### src/rtl/mem_arb_pkg.sv
// Shared types for the unified-memory arbiter: FSM states and grant encoding.
package mem_arb_pkg;

  typedef enum logic [1:0] {
    IDLE   = 2'd0,
    I_WAIT = 2'd1,
    D_WAIT = 2'd2,
    D_WACK = 2'd3
  } arb_state_t;

  typedef enum logic [1:0] {
    GNT_NONE = 2'd0,
    GNT_I    = 2'd1,
    GNT_D    = 2'd2
  } arb_gnt_t;

  // Streak counter width; MAX_D_BURST is limited to 1..15.
  localparam int STREAK_W = 4;

endpackage

### src/rtl/mem_arbiter.sv
// Shares one single-port memory between instruction fetch and load/store.
// Data has priority; a streak limit guarantees fetch progress.
//
// state  | meaning
// IDLE   | arbitrate; a grant issues m_req in this same cycle
// I_WAIT | fetch outstanding, waiting for m_data_valid
// D_WAIT | load outstanding, waiting for m_data_valid
// D_WACK | store accepted at issue edge, pulse d_data_valid once
module mem_arbiter
  import mem_arb_pkg::*;
#(
  parameter int ADDR_WIDTH  = 32,
  parameter int DATA_WIDTH  = 32,
  parameter int MAX_D_BURST = 4
) (
  input  logic                    clk,
  input  logic                    reset_n,
  input  logic                    i_req,
  input  logic [ADDR_WIDTH-1:0]   i_address,
  output logic [DATA_WIDTH-1:0]   i_data_read,
  output logic                    i_data_valid,
  input  logic                    d_req,
  input  logic [ADDR_WIDTH-1:0]   d_address,
  input  logic [DATA_WIDTH-1:0]   d_data_write,
  input  logic [DATA_WIDTH/8-1:0] d_data_wstrb,
  input  logic                    d_write_enable,
  output logic [DATA_WIDTH-1:0]   d_data_read,
  output logic                    d_data_valid,
  output logic                    m_req,
  output logic [ADDR_WIDTH-1:0]   m_address,
  output logic [DATA_WIDTH-1:0]   m_data_write,
  output logic [DATA_WIDTH/8-1:0] m_data_wstrb,
  output logic                    m_write_enable,
  input  logic [DATA_WIDTH-1:0]   m_data_read,
  input  logic                    m_data_valid
);

  localparam logic [STREAK_W-1:0] MAX_STREAK = STREAK_W'(MAX_D_BURST);

  arb_state_t          r_state;
  logic [STREAK_W-1:0] r_streak;
  arb_gnt_t            w_gnt;
  logic                w_starve;
  logic                w_i_ret;
  logic                w_d_ret;

  assign w_starve = i_req && (r_streak == MAX_STREAK);

  always_comb begin
    w_gnt = GNT_NONE;
    if (r_state == IDLE) begin
      if (d_req && !w_starve) w_gnt = GNT_D;
      else if (i_req)         w_gnt = GNT_I;
    end
  end

  always_comb begin
    m_req          = 1'b0;
    m_address      = '0;
    m_data_write   = '0;
    m_data_wstrb   = '0;
    m_write_enable = 1'b0;
    case (w_gnt)
      GNT_I: begin
        m_req     = 1'b1;
        m_address = i_address;
      end
      GNT_D: begin
        m_req          = 1'b1;
        m_address      = d_address;
        m_data_write   = d_data_write;
        m_data_wstrb   = d_data_wstrb;
        m_write_enable = d_write_enable;
      end
      default: ;
    endcase
  end

  // Read data is forwarded straight through in the return cycle, zero otherwise.
  assign w_i_ret      = (r_state == I_WAIT) && m_data_valid;
  assign w_d_ret      = (r_state == D_WAIT) && m_data_valid;
  assign i_data_valid = w_i_ret;
  assign i_data_read  = w_i_ret ? m_data_read : '0;
  assign d_data_valid = w_d_ret || (r_state == D_WACK);
  assign d_data_read  = w_d_ret ? m_data_read : '0;

  always_ff @(posedge clk or negedge reset_n) begin
    if (!reset_n) begin
      r_state  <= IDLE;
      r_streak <= '0;
    end else begin
      case (r_state)
        IDLE: begin
          case (w_gnt)
            GNT_I: begin
              r_state  <= I_WAIT;
              r_streak <= '0;
            end
            GNT_D: begin
              r_state <= d_write_enable ? D_WACK : D_WAIT;
              if (!i_req)                    r_streak <= '0;
              else if (r_streak != MAX_STREAK) r_streak <= r_streak + 1'b1;
            end
            default: if (!i_req) r_streak <= '0;
          endcase
        end
        I_WAIT: if (m_data_valid) r_state <= IDLE;
        D_WAIT: if (m_data_valid) r_state <= IDLE;
        D_WACK: r_state <= IDLE;
        default: r_state <= IDLE;
      endcase
    end
  end

endmodule

### config.mk
export PLATFORM = asap7
export DESIGN_NAME = mem_arbiter
export DESIGN_NICKNAME = d
export VERILOG_FILES = /design/src/rtl/mem_arb_pkg.sv /design/src/rtl/mem_arbiter.sv
export SDC_FILE = /design/constraint.sdc
export NUM_CORES = 1
export LEC_CHECK = 0
export ABC_AREA = 1
export BUFFER_PORTS_ARGS = -buffer_cell BUFx3_ASAP7_75t_R
export CORE_ASPECT_RATIO = 1.2
export CORE_MARGIN = 1
export CORE_UTILIZATION = 30
export CORNER = WC
export CTS_BUF_LIST = BUFx16f_ASAP7_75t_R
export DETAILED_ROUTE_END_ITERATION = 8
export PLACE_DENSITY = 0.67
export SETUP_SLACK_MARGIN = 50.0
export SLEW_MARGIN = 20
export SYNTH_ARGS = -nofsm -noshare
export SYNTH_HDL_FRONTEND = slang
export SYNTH_SLANG_ARGS = --single-unit
### constraint.sdc
# times in ps, capacitances in fF
create_clock -name clk -period 460 [get_ports clk]
set_input_delay 46 -clock clk [delete_from_list [all_inputs] [get_ports clk]]
set_output_delay 46 -clock clk [all_outputs]
set_load 3 [all_outputs]
==> results.md <==
* Top FF cell, synth: DFFASRHQNx1
* First-pass GRT wire length at between 2 and 2.5 mm
* Ranking of synthesized cells by area: NAND3x1 28%, AND2x2 16%, NAND2x2 14%, AND3x2 8.8%, DFFASRHQNx1 6.3%
* DRT Pass-1 Iters at 4
* DR DRC count at 0
* Final worst-path cycle share at 0.967
* Max FO, Critical Path at 5
* Setup crit end kind: output pin
* CP most frequent cell: BUFx6f
* CP max stage cell: DFFASRHQNx1
* Clock Power Share at 0.077
* Hold Path Class: in -> async
* Sw Share at 0.451
* Via count at between 4000 and 5000
* Top Ports at approximately 270
* Most frequent cells after synthesis: 67 x AND2x2, 64 x NAND3x1, 34 x NAND2x2, 31 x AND3x2, 9 x INVx1
* Fillers at between 500 and 600
* Setup-failing EPs final at 0
* Clk buf depth at 2
* Setup repair after global routing missed its margin: yes
* Max IR drop VDD at approximately 2.7 mV
* Worst setup SP type: flop
* Reg area at 2.27 um2
* Gr ovfl total at 0
* Pleak at about 1600 nW
* Worst-Margin Slew at around 74 ps
* Clock-pin slew on the worst setup and hold paths at 10 ps
* Fin Clk Skew at between 0.9 and 1 ps
* Routed len/inst at 2.35 um
* WP buf/inv at 5
* # diodes at 0
* Max Cap Viol at 0
* Pins over their slew limit at 0
* Inserted Clock Buffers at 3
* Seq pwr share at 0.033
* Die area at between 150 and 200 um2
* Die Wd at 12.0 um
* Initial DRC count at 45
* Largest net degree at the start of global routing at 22
* Worst-Skew Late Latency at between 40 and 50 ps
* Post-synth cell types at 29
* Worst EP arrival at 399 ps
* Antenna viol nets, final at 0
* DP Area at ~60 um2
* Top-count cell post-synth: AND2x2
* Critical path's top delay family: buffers and inverters
* Area Growth Syn to Fin at 121%
* Routed wire length at between 1.5 and 2 mm
* Yosys reg bits at 6
* Internal Power at 0.000299 W
* Post-DP HPWL at roughly 1.1 mm
* Psw at around 0.00025 W
* Top cell type's share of synthesized area at 0.284
* Area of the multi-input gates at between 30 and 40 um2
* CP max stage delay at about 100 ps
* Final min period at around 440 ps
* Share of cells above drive strength 1 at 0.864
* CTS sink count at 6
* Site Rows at 44
* Fin util at 0.677
* Status: finished, final reports clean
* Pwr dens at around 6900 mW/mm2
* Vias per cell at 6.07
* Register area share after synthesis at 0.0630
* Asr flop ratio synth at 1.00
* Fmax at roughly 2200 MHz
* Syn Area/Cell at approximately 0.13 um2
* Leading area contributor after synthesis: NAND3x1
* Port buffer count at roughly 270
* Final Hold Vio Count at 0
* Initial Utilization at 0.306
* CTS root buffer: BUFx16f
* Nets at 727
* Core area at roughly 120 um2
* TNS Setup at 0 ps
* Mapped Area at 36.1 um2
* Pwr Total at 0.000548 W
* Worst slew margin at 0.769
* Cells after Synth at between 200 and 300
* CTS tree: built
* GR Util All Layers at 0.0970
* Die height at roughly 14 um
* Critical path class: reg -> out
* Worst setup startpoint: r_state[1]
* Placer Congestion at 0.574
* Part of the power in combinational logic at 0.890
* Vias in the first global route at 4024
* Cell Chain, Critical Path: BUFx3 > BUFx6f > BUFx6f > AND3x4 > BUFx6f > AND2x2 > BUFx3
* Number of H-tree levels at 1
* Reg2reg start: r_streak[0]
* Post-Layout Inst Area at between 70 and 80 um2
* Worst path required time at 414 ps
* Yosys warnings at 1
routing by layer:
| layer | routed length [um] | GRT usage | vias to the layer above |
|---|---|---|---|
| M1 | - | - | 1506 |
| M2 | 503 | 0.191 | 2077 |
| M3 | 756 | 0.182 | 343 |
| M4 | 145 | 0.0357 | 171 |
| M5 | 181 | 0.0698 | 0 |
| M6 | 0 | 0 | 0 |
| M7 | 0 | 0 | - |
registers in the layout, summed over array words and instances, names as in the netlist:
register / count
r_state: 2
r_streak: 4
cells in the final DEF (no fill, tap or decap), types with 3 or more instances in the layout:
cell type    instances
BUFx3              201
BUFx6f              95
AND2x4              55
NAND3x1             36
NAND2x2             34
AND3x2              30
NAND3x2             29
BUFx12f             14
BUFx2               14
AND2x2              12
AND3x4               9
NAND2x1              7
INVx1                7
OAI21x1              7
DFFASRHQNx1          6
TIEHIx1              6
NOR2x1               4
BUFx16f              4
OR3x1                3
logic make-up after synthesis:
| group | share of synthesized area |
|---|---|
| AND/OR/NAND/NOR | 0.756 |
| other | 0.00121 |
| flip-flops | 0.0630 |
| buffers and inverters | 0.129 |
| XOR/XNOR | 0.00444 |
| AO/OA/AOI/OAI | 0.0464 |
worst reg2reg max path, stage by stage, from the launching register on:
cell and delay, ps:
DFFASRHQNx1 103, NAND2x2 35, NOR2x1 22, AOI21x1 31, BUFx6f 45, BUFx6f 33
BUFx2 27, NAND2x1 23, OAI21x1 25
power by group through the flow:
stage | Combinational [W] | Clock (W) | Sequential (W)
2_1_floorplan | 0.000243 | 0 | 0.0000199
3_3_place_gp | 0.000356 | 0 | 0.0000195
3_5_place_dp | 0.000358 | 0 | 0.0000197
4_1_cts | 0.000423 | 0.0000427 | 0.0000182
5_1_grt | 0.000503 | 0.0000435 | 0.0000180
6_report | 0.000488 | 0.0000422 | 0.0000178
metrics by stage:
stage,worst slack [ps],hold WS [ps],instances
after floorplan,82.3,17.8,284
after global placement,27.8,41.8,635
after detailed placement,22.5,41.9,635
after CTS,24.7,16.0,661
after global routing,7.33,17.0,675
final,15.4,15.9,675
worst paths after layout:
| check | to | slack [ps] | cells past startpoint |
|---|---|---|---|
| setup / recovery | i_data_read[25] | 15 | 7 |
| setup reg to reg | r_streak[3] | 83 | 8 |
| max in group asynchronous | r_streak[0] | 430 | 2 |
| hold / removal | r_state[0] | 16 | 2 |
| hold reg to reg | r_streak[2] | 135 | 3 |
| min in group clk | r_streak[3] | 32 | 3 |
area by class of cell:
type	instances	share of cell area
flip-flops and latches	6	0.0285
clock buffers	3	0.0120
tie cells	6	0.00328
inverters	10	0.00657
multi-input cells	234	0.455
repair buffers	328	0.463
well taps	88	0.0321
repair_timing:
action / 4_1_cts / 5_1_grt
setup endpoints to repair: 133 / 133
gates cloned: 10 / 9
hold endpoints to repair: 6 / 0
resized for setup: 124 / 139
setup buffers: 12 / 5
hold buffers: 1 / 0
pin swaps: 4 / 40
Note: power is estimated with default switching activity, not from simulation.
